==> src/rtl/uart_byte_tx.sv <==
// UART byte transmitter: internal baud divider, valid/ready intake, start/data/stop framing.
module uart_byte_tx #(
  parameter int unsigned CLOCK_RATE = 100_000,
  parameter int unsigned BAUD_RATE  = 9600,
  parameter int unsigned DATA_WIDTH = 8,
  parameter int unsigned STOP_BITS  = 1
) (
  input  logic                  clk,
  input  logic                  rst,
  input  logic [DATA_WIDTH-1:0] data,
  input  logic                  valid,
  output logic                  ready,
  output logic                  tx,
  output logic                  busy
);

  // Clock cycles per bit, rounded to nearest.
  localparam int unsigned DIV      = (CLOCK_RATE + BAUD_RATE / 2) / BAUD_RATE;
  localparam int unsigned BAUD_W   = (DIV > 2) ? $clog2(DIV) : 1;
  localparam int unsigned CNT_MAX  = (DATA_WIDTH > STOP_BITS) ? DATA_WIDTH : STOP_BITS;
  localparam int unsigned BIT_W    = (CNT_MAX > 1) ? $clog2(CNT_MAX) : 1;
  // Index of the bit that goes on the line after the current data bit.
  localparam int unsigned NEXT_IDX = (DATA_WIDTH > 1) ? 1 : 0;

  // Reject parameter sets that cannot produce a valid frame.
  generate
    if (DIV < 2) begin : g_div_check
      $error("uart_byte_tx: CLOCK_RATE/BAUD_RATE gives a divisor below 2");
    end
    if (DATA_WIDTH < 1 || DATA_WIDTH > 16) begin : g_width_check
      $error("uart_byte_tx: DATA_WIDTH must be 1..16");
    end
    if (STOP_BITS < 1 || STOP_BITS > 2) begin : g_stop_check
      $error("uart_byte_tx: STOP_BITS must be 1 or 2");
    end
  endgenerate

  typedef enum logic [1:0] {
    S_IDLE,
    S_START,
    S_DATA,
    S_STOP
  } state_t;

  state_t                r_state;
  logic [BAUD_W-1:0]     r_baud;
  logic [BIT_W-1:0]      r_bit;
  logic [DATA_WIDTH-1:0] r_shift;
  logic                  r_tx;
  logic                  r_ready;
  logic                  r_busy;

  logic w_accept;
  logic w_baud_end;
  logic w_last_stop;
  logic w_stop_pre;

  // Handshake and bit-boundary decodes.
  always_comb begin
    w_accept    = valid && r_ready;
    w_baud_end  = (r_baud == BAUD_W'(DIV - 1));
    w_last_stop = (r_bit == BIT_W'(STOP_BITS - 1));
    w_stop_pre  = (r_state == S_STOP) && w_last_stop && (r_baud == BAUD_W'(DIV - 2));
  end

  // Frame FSM with registered line and handshake outputs.
  always_ff @(posedge clk or posedge rst) begin
    if (rst) begin
      r_state <= S_IDLE;
      r_baud  <= '0;
      r_bit   <= '0;
      r_shift <= '0;
      r_tx    <= 1'b1;
      r_ready <= 1'b1;
      r_busy  <= 1'b0;
    end else begin
      case (r_state)
        S_IDLE: begin
          r_baud <= '0;
          r_bit  <= '0;
          if (w_accept) begin
            r_shift <= data;
            r_state <= S_START;
            r_tx    <= 1'b0;
            r_ready <= 1'b0;
            r_busy  <= 1'b1;
          end
        end

        S_START: begin
          if (w_baud_end) begin
            r_baud  <= '0;
            r_state <= S_DATA;
            r_tx    <= r_shift[0];
          end else begin
            r_baud <= r_baud + BAUD_W'(1);
          end
        end

        S_DATA: begin
          if (w_baud_end) begin
            r_baud  <= '0;
            r_shift <= r_shift >> 1;
            if (r_bit == BIT_W'(DATA_WIDTH - 1)) begin
              r_bit   <= '0;
              r_state <= S_STOP;
              r_tx    <= 1'b1;
            end else begin
              r_bit <= r_bit + BIT_W'(1);
              r_tx  <= r_shift[NEXT_IDX];
            end
          end else begin
            r_baud <= r_baud + BAUD_W'(1);
          end
        end

        S_STOP: begin
          // Open the handshake for exactly the final stop cycle.
          if (w_stop_pre) begin
            r_ready <= 1'b1;
          end
          if (w_baud_end) begin
            r_baud <= '0;
            if (w_last_stop) begin
              r_bit <= '0;
              if (w_accept) begin
                r_shift <= data;
                r_state <= S_START;
                r_tx    <= 1'b0;
                r_ready <= 1'b0;
              end else begin
                r_state <= S_IDLE;
                r_busy  <= 1'b0;
              end
            end else begin
              r_bit <= r_bit + BIT_W'(1);
            end
          end else begin
            r_baud <= r_baud + BAUD_W'(1);
          end
        end

        default: begin
          r_state <= S_IDLE;
          r_tx    <= 1'b1;
          r_ready <= 1'b1;
          r_busy  <= 1'b0;
        end
      endcase
    end
  end

  assign tx    = r_tx;
  assign ready = r_ready;
  assign busy  = r_busy;

endmodule

==> config.mk <==
export PLATFORM = ihp-sg13g2
export DESIGN_NAME = uart_byte_tx
export DESIGN_NICKNAME = d
export VERILOG_FILES = /design/src/rtl/uart_byte_tx.sv
export SDC_FILE = /design/constraint.sdc
export NUM_CORES = 1
export LEC_CHECK = 0
export BUFFER_PORTS_ARGS = -buffer_cell sg13g2_buf_2
export CORE_AREA = 18 18 81 84
export DETAILED_ROUTE_END_ITERATION = 16
export DIE_AREA = 0 0 99 102
export GPL_ROUTABILITY_DRIVEN = 1
export GPL_TIMING_DRIVEN = 0
export MAX_ROUTING_LAYER = Metal4
export PLACE_DENSITY = 0.74
export SYNTH_ARGS = -nofsm -noshare
export SYNTH_HDL_FRONTEND = slang
export SYNTH_SLANG_ARGS = --single-unit
==> constraint.sdc <==
create_clock -name clk -period 1.4 [get_ports clk]
set_clock_uncertainty 0.2 [all_clocks]
set_input_delay 0.35 -clock clk [delete_from_list [all_inputs] [get_ports clk]]
set_output_delay 0.35 -clock clk [all_outputs]
set_load 0.05 [all_outputs]
==> results.md, run 1 <==
GRT:
- Summed over all layers, the global routing overflow is 0.
- The initial antenna violation count came to 0.
- The number of global-route vias before repair is 960.
- The wire length of the first global-routing pass is between 5000 and 6000 um.
- The total global-route track usage is between 7 and 8%.
- Entering global routing, the biggest net connects 9 pins.

Clocking:
- The total CTS buffers is 5.
- After clock tree synthesis, the flow added hold-fix buffers numbering 0.
- The TritonCTS sink count is 20.
- TritonCTS built the clock tree.
- For the worst-skew pair, the clock arrives at the later sink with an insertion delay of roughly 0.19 ns.
- The clock passes through at most 2 buffers.
- The clock transition time at the flip-flop clock pins of the worst setup and hold paths is 0.06 ns.
- Clock tree synthesis selected as its root buffer the cell buf_2.
- The depth of the CTS H-tree is 2.

Critical path:
- The worst setup path is launched from a flop.
- The cell repeated most along the worst path is buf_4.
- At the worst endpoint, the arrival time is about 1.2 ns.
- In this design, the stage delay of the slowest critical-path cell is between 0.15 and 0.2 ns.
- The critical path in this run is classified as flop to flop.
- The total buffers and inverters traversed by the critical path is 6.
- Traced cell by cell, the critical path runs through buf_4 -> inv_4 -> buf_4 -> nor3_2 -> a22oi_1 -> buf_4 -> buf_16 -> buf_4 -> o21ai_1.
- The endpoint kind of the worst setup timing path is a flop.
- Data on the critical path is required at its endpoint by roughly 1.3 ns.
- The highest fanout seen on the critical path is 8.
- The cell class contributing the biggest share of worst-path delay is buffers and inverters.
- The slowest stage of the critical path belongs to the cell dfrbpq_1.

Routing:
- The average routed wire per standard cell is approximately 22 um.
- Using the TritonRoute via totals, the vias-per-cell ratio works out to roughly 6.0.
- The routed via count is around 940.
- In this run, the number of DRC markers left after iteration 0 of detailed routing was 81.
- The final wirelength is 3460 um.
- Once detail routing completed, the nets flagged for antenna violations numbered 0.
- The number of remaining DRC errors is 0.
- For this run, the detailed router's first-pass iteration total came to 4.

Logic synthesis:
- The most frequent cell after synthesis is dfrbpq_1.
- The dominant synthesized flop cell is dfrbpq_1.
- A synthesized cell averages 16.0 um^2.
- The gate count after technology mapping is 123.
- Of the post-synthesis cell area, the part taken by muxes is less than 1%.
- After synthesis, flip-flops and latches occupy between 40% and 50% of the total area.
- The cell type contributing the most total cell area after synthesis is dfrbpq_1.
- Synthesis produced a netlist with a net count of 134.
- By area the synthesized netlist is led by dfrbpq_1 (50%), o21ai_1 (7.4%), nand2_1 (6.3%).
- Synthesis instantiated 27 different standard cells from the library.
- The synthesized design devotes to its leading area cell type between 40% and 50% of total area.
- The post-synthesis xor/xnor area fraction is under 10%.
- For this run, the number of Yosys warnings is 1.
- The number of synthesized register bits is 20.
- The simple-gate share of the synthesized area is approximately 24%.
- After synthesis, the most frequently instantiated cells are dfrbpq_1 (20), nand2_1 (17), o21ai_1 (16), a21oi_1 (11), nor2_1 (10).
- The total standard cell area after synthesis is ~2000 um^2.
- By area, the combinational part of the netlist is dominated by simple AND/OR/NAND/NOR gates.
- Summing the areas of all compound-gate instances in the mapped netlist gives 17.8% of the synthesized area.

Timing:
- In this run the tightest slew margin relative to its limit is 90.6%.
- After layout, the worst path uses between 90 and 100% of the clock period.
- The slew of the pin with the lowest slew margin is around 0.24 ns.
- The slack of the critical path is a little over 0.1 ns.
- Setup violations remaining at the end of the flow were counted as 0.
- The number of max-slew violations in the final report came to 0.
- The number of max-fanout violations in the final report came to 0.
- The count of final hold-check violations was 0.
- After layout, the minimum clock period comes to ~1.3 ns.
- The maximum clock frequency is 0.771 GHz.
- Setup repair after global routing left no endpoint under its margin.

Cells and area:
- Once layout is complete, the cells apart from fillers number between 150 and 200.
- The number of antenna diodes in the final layout is 0.
- The area overhead of the layout relative to synthesis is 15.3%.
- Measured on the finished design, the core utilization comes to between 50% and 60%.
- Of the cells placed in the final design, the portion with a size suffix greater than 1 is 23.1%.
- The number of nets in the final layout is 169.

Placed design:
- After legalization and detailed placement, the total HPWL measured approximately 2500 um.
- Routability-driven placement finished with a final weighted congestion of between 0.5 and 0.6.
- OpenSTA, run right after detailed placement, puts the worst setup slack at -0.113 ns.
- The instance count after placement with tap cells included is around 140.
- The number of port buffers is 13.

Run status:
- The run finished with clean final reports.

Power and ir drop:
- The overall power is between 0.0009 and 0.001 W.
- In this run the static leakage power is ~120 nW.
- The power per standard cell area is roughly 430 nW/um^2.
- The worst-case IR drop observed on VDD is between 0.002 and 0.003 V.

Min path:
- The worst min-delay path class is flop to flop.

Floorplanning:
- The die covers roughly 10,000 um^2.
- The area of the placeable core is approximately 4000 um^2.
- The initial cell density of the core is around half.
- The die is 99 um wide.
- The floorplan has 17 rows.
- The tap cell instance count is 0.
- The floorplan step set the die height to slightly above 100 um.
- During I/O placement, the number of pins put on the boundary was 14.

Run:
- Max-cap violations in this run came to 0.
## worst register-to-register path: stages, from the launching register on
cell and delay [ns]:
dfrbpq_1 0.18, buf_4 0.11, inv_4 0.04, buf_4 0.09
nor3_2 0.09, a22oi_1 0.10, buf_4 0.11, buf_16 0.08
buf_4 0.09, o21ai_1 0.10
## registers in the layout (all words and copies together) (netlist names)
register and count:
ready 1, r_shift 8, busy 1, r_state 2, r_baud 4, r_bit 3, tx 1
## layout by cell type, fill, tap and decap left out, drive strengths merged
cell type / instances
a21oi: 11
a221oi: 1
nor4: 1
xnor2: 1
mux2: 1
nand3: 3
dfrbpq: 20
nor2: 12
and2: 8
nand2b: 6
a22oi: 5
buf: 36
xor2: 1
a21o: 3
o21ai: 16
inv: 7
nand2: 17
or3: 1
nor3: 2
nand4: 2
nor2b: 2
## cell families (layout without fill, tap and decap cells)
kind of cell           count (synthesis)  after routing
flip-flops                            20             20
multiplexers                           1              1
XOR/XNOR                               2              2
AND/OR/NAND/NOR                       54             54
AO/OA/AOI/OAI                         36             36
buffers and inverters                 10             43
## report_power, final
group | total, W | switching (W) | internal, W
sequential | 0.000759 | 0 | 0.000759
combinational | 0.0000226 | 0.0000122 | 0.0000104
clock | 0.000186 | 0.000115 | 0.0000710
total | 0.000968 | 0.000127 | 0.000841
## metal layers
metal	vias to the layer above	share of wire (%)	track usage (%)	wire, um
Metal1	506	-	-	-
Metal3	17	40	7.58	1390
Metal2	412	58	13.4	1990
Metal5	-	0	-	0
Metal4	0	2.5	0	85
## final timing paths
path	start	end	slack (ns)	depth (start not counted)
setup / recovery	r_state[1]$_DFFE_PP0P_	r_shift[2]$_DFFE_PP0P_	0.10	9
setup reg to reg	r_state[1]$_DFFE_PP0P_	r_shift[2]$_DFFE_PP0P_	0.10	9
min in group asynchronous	rst	r_bit[2]$_DFFE_PP0P_	0.36	3
hold / removal	r_shift[7]$_DFFE_PP0P_	r_shift[7]$_DFFE_PP0P_	0.09	2
max in group asynchronous	rst	r_shift[6]$_DFFE_PP0P_	0.34	4
hold reg to reg	r_shift[7]$_DFFE_PP0P_	r_shift[7]$_DFFE_PP0P_	0.09	2
## layout make-up
cell class	count	area [um^2]
Sequential cell	20	987
Clock buffer	5	45.4
Multi-Input combinational cell	93	880
Buffer	3	74.4
Fill cell	242	1740
Inverter	7	43.5
Timing Repair Buffer	28	243
## timing repair
| item | CTS | global route |
|---|---|---|
| gates resized for setup | 2 | 8 |
| pin swaps | 2 | 1 |
| endpoints found under the setup margin | 6 | 7 |
| setup buffers | 1 | 7 |
## stage by stage
step                      instance area (um^2)  hold WS (ns)  TNS, ns
after floorplan                           1970        0.0610        0
after global placement                    2090        0.0708        0
after detailed placement                  2140        0.0820   -0.606
after CTS                                 2200        0.0975        0
after global routing                      2270         0.111        0
final                                     2270        0.0931        0
No activity file was read; power rests on OpenSTA's default activity.
==> run 2, diff against run 1 <==
--- a/config.mk
+++ b/config.mk
@@ -5,6 +5,7 @@
 export SDC_FILE = /design/constraint.sdc
 export NUM_CORES = 1
 export LEC_CHECK = 0
+export ABC_AREA = 1
 export BUFFER_PORTS_ARGS = -buffer_cell sg13g2_buf_2
 export CORE_AREA = 18 18 81 84
 export DETAILED_ROUTE_END_ITERATION = 16
@@ -12,7 +13,8 @@
 export GPL_ROUTABILITY_DRIVEN = 1
 export GPL_TIMING_DRIVEN = 0
 export MAX_ROUTING_LAYER = Metal4
-export PLACE_DENSITY = 0.74
+export PLACE_DENSITY = 0.78
+export SLEW_MARGIN = 20
 export SYNTH_ARGS = -nofsm -noshare
 export SYNTH_HDL_FRONTEND = slang
 export SYNTH_SLANG_ARGS = --single-unit
==> results.md, run 2 <==
Run status:
- The run finished with clean final reports.

Floorplanning:
- The die is 99 um wide.
- The floorplan step defined a die boundary enclosing just over 10,000 um^2.
- The number of cell rows is 17.
- The initial utilization of the core area, before any placement, comes to between 50 and 60%.
- The die boundary height is just over 100 um.
- The I/O pin count is 14.
- The tap cell instance count is 0.
- The total area inside the core boundary comes to roughly 4000 um^2.

Critical path:
- Along the worst path, the maximum fanout reaches 8.
- Data arrives at the worst endpoint at ~1.2 ns.
- The critical path goes through inv_2 -> nand2_1 -> nor2_2 -> nand2_1 -> nand2_1 -> buf_4 -> buf_2 -> inv_2 -> o21ai_1.
- The number of buffers and inverters on the critical path is 4.
- The cell class contributing the biggest share of worst-path delay is simple AND/OR/NAND/NOR gates.
- The cell that appears most often on the critical path is nand2_1.
- STA classifies the critical path startpoint as a flop.
- At the worst endpoint, the required time is 1.26 ns.
- The slowest stage of the critical path belongs to the cell dfrbpq_1.
- The worst setup path is captured at a flop.
- The largest stage delay on the critical path is 0.19 ns.
- The start-to-end type of the worst setup path is flop to flop.

Cells and area:
- The library cell used most frequently in the layout, excluding fill and tap cells, is nand2_1.
- The most flop-heavy register is r_shift.
- The flip-flop count of the largest register after layout is 8.
- The diode insertion count for antenna repair is 0.
- The number of standard cells in the layout, taps in and fillers out is between 150 and 200.
- The share of final-layout standard cells stronger than drive strength 1 is 16.8%.
- The largest registers in the layout are r_shift: 8 flops, r_baud: 4 flops, r_bit: 3 flops.
- The net count of the finished layout is 204.
- The top cell types in the final layout, fill and taps aside, are nand2_1 (64), buf_2 (22), inv_1 (20), dfrbpq_1 (19), nand3_1 (17).
- With fillers left out, the area of the finished cells amounts to about 2300 um^2.
- The area overhead of the layout relative to synthesis is 11.5%.

Power and ir drop:
- The proportion of power drawn by the clock network is under 10%.
- The proportion of power drawn by flip-flops and latches is 54.2%.
- The internal power of the cells totals approximately 0.0015 W.
- Power spread over the standard cell area amounts to around 950 nW/um^2.
- IR analysis of the VDD net gives a maximum drop of between 0.01 and 0.015 V.
- The share of total power dissipated in combinational logic is about 37%.
- The switching portion of total power is 33.9%.
- The net switching component of the power is about 0.00075 W.
- Summed over all cells, the static leakage comes to 110 nW.

Routing:
- Wires add up to ~3400 um.
- The routed layout has about 1,100 vias.
- The average routed wire per standard cell is around 18 um.
- For this block, the initial DRC count from the detailed router was between 50 and 60.
- The first TritonRoute pass finished after 4 iterations.
- In this run the remaining antenna-violating nets after routing total 0.
- For this run, design rule violations remaining after detail routing come to 0.
- Dividing the detail-routed via count by the number of cells gives roughly 5.6.

Clocking:
- The H-tree was split into 2 levels.
- CTS placed an instance of buf_2 at the clock tree root.
- The insertion delay of the later-clocked pin in the worst-skew pair is 0.20 ns.
- Clock-pin slew was measured on the worst setup and hold paths at roughly 0.050 ns.
- The longest clock path from root to sink contains 2 buffers.
- Counting every sink on the clock net gives 20.
- Clock tree synthesis inserted a total of 5 buffers.
- The TritonCTS clock tree is done.

Logic synthesis:
- The most frequent cell after synthesis is nand2_1.
- The cell type contributing the most total cell area after synthesis is dfrbpq_1.
- The top cell type by area accounts for between 40% and 50% of the synthesized area.
- Counting flops and latches in the post-synthesis netlist gives 20.
- The number of nets produced by synthesis is about 180.
- In this run the cell area of the synthesized design comes to approximately 2100 um^2.
- In the post-synthesis netlist, the biggest area contributors are dfrbpq_1 (47%), nand2_1 (22%), nand3_1 (7.4%).
- The number of different library cells used by synthesis comes to 17.
- Synthesis produced a netlist whose cell count is about 170.
- The dominant synthesized flop cell is dfrbpq_1.
- The fraction of the yosys area taken by sequential cells is between 40% and 50%.
- The commonest cells after synthesis are nand2_1 (64), dfrbpq_1 (20), inv_1 (20), nand3_1 (17), nor2_1 (12).
- For this run, the number of Yosys warnings is 1.
- Each instance of the synthesized netlist takes up on average approximately 13 um^2.

GRT:
- The number of global-route vias before repair came to roughly 1,100.
- For this run, the total global-route usage over all layers was measured as about 7.4%.
- The largest net degree at the start of global routing is 9.
- The total overflow left after global routing is 0.
- The Metal4 layer usage reported by global route is 0%.
- The initial antenna violation count came to 0.
- The global routing stage identified its most utilized layer as Metal2.
- The wire length of the first global-routing pass is 5980 um.
- For this run, global-route usage on Metal3 was measured as 8.18%.
- The Metal2 usage is 13.8%.

Run:
- Max-cap violations in this run came to 0.

Timing:
- The final critical-path required period is between 1 and 1.5 ns.
- The number of max-slew violations in the final report is 0.
- The maximum clock frequency is a little under 0.8 GHz.
- The normalized max-slew margin is between 90% and 100%.
- Setup repair after global routing left no endpoint under its margin.
- Setup violations remaining at the end of the flow were counted as 0.
- Setup total negative slack on the finished layout was measured at 0 ns.
- The count of final hold-check violations is 0.
- The final worst-path cycle share is roughly 92%.
- The number of max-fanout violations in the final report came to 0.
- At the pin with the least slew margin, the transition time is about 0.24 ns.

Placed design:
- Detailed placement finished with a half-perimeter wire length of roughly 2700 um.
- Buffers placed on the I/O ports in this run total 13.
- The placed standard-cell area is 2260 um^2.
- Routability-driven placement finished with a final weighted congestion of ~0.58.
- The number of placed instances, taps included, is about 180.

Min path:
- The worst min-delay path class is flop to flop.
[run 2: cell count changes after synthesis, moves of 3 or more]
cell     change
o21ai_1      -6
nand3_1     +14
a22oi_1      -5
and2_1       -8
a21o_1       -3
inv_1       +14
a21oi_1      -7
nand2_1     +47
[run 2: path summary, 6_finish.rpt]
check                      slack [ns]                   end  cells after the start                start
max                              0.11  r_bit[2]$_DFFE_PP0P_                      9  r_baud[2]$_DFF_PP0_
min                              0.09        tx$_DFFE_PP1P_                      2       tx$_DFFE_PP1P_
max reg2reg                      0.11  r_bit[2]$_DFFE_PP0P_                      9  r_baud[2]$_DFF_PP0_
min reg2reg                      0.09        tx$_DFFE_PP1P_                      2       tx$_DFFE_PP1P_
max in group asynchronous        0.32  r_bit[1]$_DFFE_PP0P_                      4                  rst
min in group asynchronous        0.37  r_bit[2]$_DFFE_PP0P_                      3                  rst
[run 2: per-layer routing]
metal / wire length [um] / vias to the layer above
Metal1: - / 580
Metal2: 1850 / 470
Metal3: 1420 / 20
Metal5: 0 / -
Metal4: 88 / 0
[run 2: power by group through the flow]
stage               Sequential, W  Clock (W)  Combinational, W
floorplan                 0.00120          0          0.000593
global placement          0.00121          0          0.000754
detailed placement        0.00122          0          0.000793
CTS                       0.00121   0.000192          0.000815
global route              0.00123   0.000217          0.000933
finish                    0.00120   0.000189          0.000828
[run 2: area by class of cell]
cell class                      count  area [um^2]
Fill cell                         247         1670
Sequential cell                    20          982
Multi-Input combinational cell    120          963
Timing Repair Buffer               21          191
Inverter                           23          134
Clock buffer                        5         45.4
Buffer                              2         21.8
[run 2: cell families (layout without fill, tap and decap cells)]
family / count (synthesis) / after routing / synth area share, %
DFF: 20 / 20 / 46.8
buffers and inverters: 25 / 51 / 7.45
AOI/OAI and AO/OA: 14 / 14 / 6.06
and+or+nand+nor: 106 / 106 / 39.7
[run 2: stage by stage]
stage               total power [W]  setup WS [ns]  hold slack [ns]  util, %
global placement            0.00196        -0.0417           0.0775     55.2
floorplan                   0.00179          0.189           0.0658        -
detailed placement          0.00201         -0.110           0.0814     56.3
CTS                         0.00222        0.00906           0.0979     58.1
global route                0.00238        0.00789            0.113     58.3
finish                      0.00222          0.112           0.0928     58.3
[run 2: worst reg2reg max path: stages, from the launching register on]
cell	delay, ns
dfrbpq_1	0.19
inv_2	0.04
nand2_1	0.10
nor2_2	0.10
nand2_1	0.08
nand2_1	0.08
buf_4	0.11
buf_2	0.12
inv_2	0.06
o21ai_1	0.08
[run 2: what timing repair did]
item	in CTS	in global routing
resized for setup	1	4
hold buffers	0	0
pin swaps	1	0
setup endpoints to repair	6	10
setup buffers	2	0
==> run 3, diff against run 2 <==
--- a/config.mk
+++ b/config.mk
@@ -12,8 +12,9 @@
 export DIE_AREA = 0 0 99 102
 export GPL_ROUTABILITY_DRIVEN = 1
 export GPL_TIMING_DRIVEN = 0
+export HOLD_SLACK_MARGIN = 0.02
 export MAX_ROUTING_LAYER = Metal4
-export PLACE_DENSITY = 0.78
+export PLACE_DENSITY = 0.84
 export SLEW_MARGIN = 20
 export SYNTH_ARGS = -nofsm -noshare
 export SYNTH_HDL_FRONTEND = slang
==> results.md, run 3 (same netlist as run 2, synthesis figures left out) <==
Run status:
- The run finished with clean final reports.

Timing:
- Hold is met by 0.0939 ns.
- In this run the tightest slew margin relative to its limit is 90.8%.
- The number of max-fanout violations in the final report is 0.
- Static timing analysis puts the maximum clock frequency at ~0.79 GHz.
- The count of final hold-check violations is 0.
- The number of max-slew violations in the final report is 0.
- Setup repair after global routing left no endpoint under its margin.
- Counting I/O delays and the setup requirement, the final critical path takes between 1 and 1.5 ns.
- In the finished design, the share of the clock period the worst path needs comes to between 90% and 100%.
- After layout, the worst setup slack is ~0.13 ns.
- For the final routed database, the setup TNS stands at 0 ns.
- At the pin with the least slew margin, the transition time is 0.231 ns.
- Setup violations remaining at the end of the flow were counted as 0.

Clocking:
- The largest buffer count on any clock path is 2.
- The TritonCTS clock tree is done.
- In this run the number of H-tree levels came out at 2.
- The root cell of the clock tree is buf_2.
- The clock transition time at the flip-flop clock pins of the worst setup and hold paths is about 0.060 ns.
- The number of clock buffers added by TritonCTS is 5.
- The clock drives 20 sinks.
- Clock latency on the worst-skew pair, taken at its later pin, is between 0.15 and 0.2 ns.

Cells and area:
- In the layout the commonest cells are nand2_1 (64), inv_1 (20), buf_2 (20), dfrbpq_1 (19), nand3_1 (17).
- The design area is ~2300 um^2.
- In the final layout, the registers with the most flip-flops are r_shift: 8 flops, r_baud: 4 flops, r_bit: 3 flops.
- The register with the most flip-flops in the layout has 8 of them.
- The most frequent standard cell in the layout excluding fill and tap cells is nand2_1.
- The area overhead of the layout relative to synthesis is 11.7%.
- The number of nets in the final layout is between 200 and 250.
- The diode insertion count for antenna repair is 0.
- The most flop-heavy register is r_shift.
- Of the cells placed in the final design, the portion with a size suffix greater than 1 is between 15 and 20%.

Critical path:
- In this run the critical register-to-register path is launched from r_bit[0]$_DFFE_PP0P_.
- The largest single stage delay on the critical path is roughly 0.23 ns.
- The reg-to-reg endpoint is r_shift[3]$_DFFE_PP0P_.
- Counting stages on the worst path, the most repeated cell is nand2_1.
- The worst setup slack for register-to-register paths is about 0.13 ns.
- The critical path in this run is classified as flop to flop.
- Traced cell by cell, the critical path runs through nor3_1 -> nor2_1 -> nor2_2 -> buf_2 -> nand2_2 -> buf_4 -> nand2_1 -> nand2_1.
- The kind of start point of the critical path is a flop.
- The total buffers and inverters traversed by the critical path is 2.
- The cell class contributing the biggest share of worst-path delay is simple AND/OR/NAND/NOR gates.
- STA puts the critical path data arrival time at about 1.1 ns.
- For the worst setup path, the data required time is 1.27 ns.
- The endpoint kind of the worst setup timing path is a flop.
- Of all nets on the critical path, the largest fanout is 8.
- On the critical path, the stage with the largest delay is an instance of dfrbpq_1.
- The number of cell instances on the worst register-to-register path is 8.

Placed design:
- The routability congestion estimate from global placement is 0.608.
- During placement, the flow inserted port buffers numbering 13.
- The placed standard-cell area is 2260 um^2.
- Before CTS, the worst setup slack after placement is -0.0931 ns.
- Detailed placement finished with a half-perimeter wire length of 2710 um.

Floorplanning:
- The flow inserted 0 tap cells.
- The initialized floorplan defines 17 standard-cell rows.
- The area of the placeable core is 4010 um^2.
- The floorplan die area is 10,100 um^2.
- The die boundary height is 102 um.
- The chip width is 99 um.
- Pin placement for this block handled 14 I/O pins.
- The initial cell density of the core is between 50% and 60%.

Min path:
- The startpoint identified for the worst hold timing path is r_shift[2]$_DFFE_PP0P_.
- For hold timing, the worst endpoint is r_shift[2]$_DFFE_PP0P_.
- The tightest min-delay check is of the flop to flop type.
- The worst hold path was traced through 2 stages.

Routing:
- The routed via count is approximately 1,100.
- The Metal4 wirelength from detailed routing is 135 um.
- After detailed routing, the total wire length is 3490 um.
- The violation count after the first detailed-route iteration is 108.
- The average routed wire per standard cell is between 15 and 20 um.
- The detail route stage leaves a number of antenna-violating nets equal to 0.
- The detailed router put a total of between 1500 and 2000 um of wire on Metal2.
- The first-pass iteration count of the detailed router is 4.
- The Metal3 routed wirelength is around 1500 um.
- The number of remaining DRC errors is 0.
- In the routed layout, each cell is associated on average with a via count of 5.64.

GRT:
- The leftover overflow at the end of global routing is 0.
- Across every metal layer, demand over resource in global routing totals between 7 and 8%.
- The number of global-route vias before repair is roughly 1,100.
- The initial antenna violation count is 0.
- The wire length of the first global-routing pass is ~5800 um.
- The largest net degree at the start of global routing is 9.

Power and ir drop:
- Across the VDD grid, the largest voltage drop is about 0.0079 V.
- The design draws between 0.002 and 0.0025 W.
- The power per standard cell area is around 960 nW/um^2.
- The static power due to leakage is roughly 110 nW.

Run:
- The tool flagged a number of max-cap violations equal to 0.
[run 3: layout make-up]
cell class	instances	area, um^2
Fill cell	236	1670
Timing Repair Buffer	21	194
Inverter	23	134
Sequential cell	20	982
Buffer	2	21.8
Clock buffer	5	45.4
Multi-Input combinational cell	120	963
[run 3: tightest hold or removal path, delay by kind of cell, from the launching register on]
kind | cells | cell delay, ns
simple gates | 2 | 0.08
flops | 1 | 0.19
[run 3: power by group]
part	switching, W	internal [W]	total (W)
Combinational	0.000541	0.000313	0.000854
Sequential	0.000111	0.00109	0.00120
Clock	0.000114	0.0000710	0.000185
Total	0.000766	0.00147	0.00224
[run 3: timing repair]
item                                    4_1_cts  5_1_grt
endpoints found under the hold margin         0        0
setup buffers                                 0        2
pin swaps                                     0        2
resized for setup                             1        5
endpoints found under the setup margin        1       11
hold buffers                                  0        0
[run 3: worst max path at each step]
stage                            from                      to  slack (ns)  cells past startpoint
3_5_place_dp                    valid  r_shift[3]$_DFFE_PP0P_       -0.09                      9
6_report         r_bit[0]$_DFFE_PP0P_  r_shift[3]$_DFFE_PP0P_        0.13                      8
4_1_cts           r_baud[2]$_DFF_PP0_  r_shift[3]$_DFFE_PP0P_        0.03                      9
3_3_place_gp                    valid  r_shift[1]$_DFFE_PP0P_       -0.03                      8
5_1_grt        r_state[1]$_DFFE_PP0P_  r_shift[3]$_DFFE_PP0P_        0.01                      8
2_1_floorplan                   valid  r_shift[0]$_DFFE_PP0P_        0.19                      7
[run 3: per-layer routing]
layer,track usage (%),part of all wire [%]
Metal5,-,0
Metal3,8.77,44
Metal2,11.9,52
Metal4,0,3.9
[run 3: stage by stage]
step	std cells	util [%]
final	191	58.4
after global routing	191	58.4
after CTS	189	57.5
after detailed placement	184	56.3
after global placement	178	55.2
after floorplan	165	-
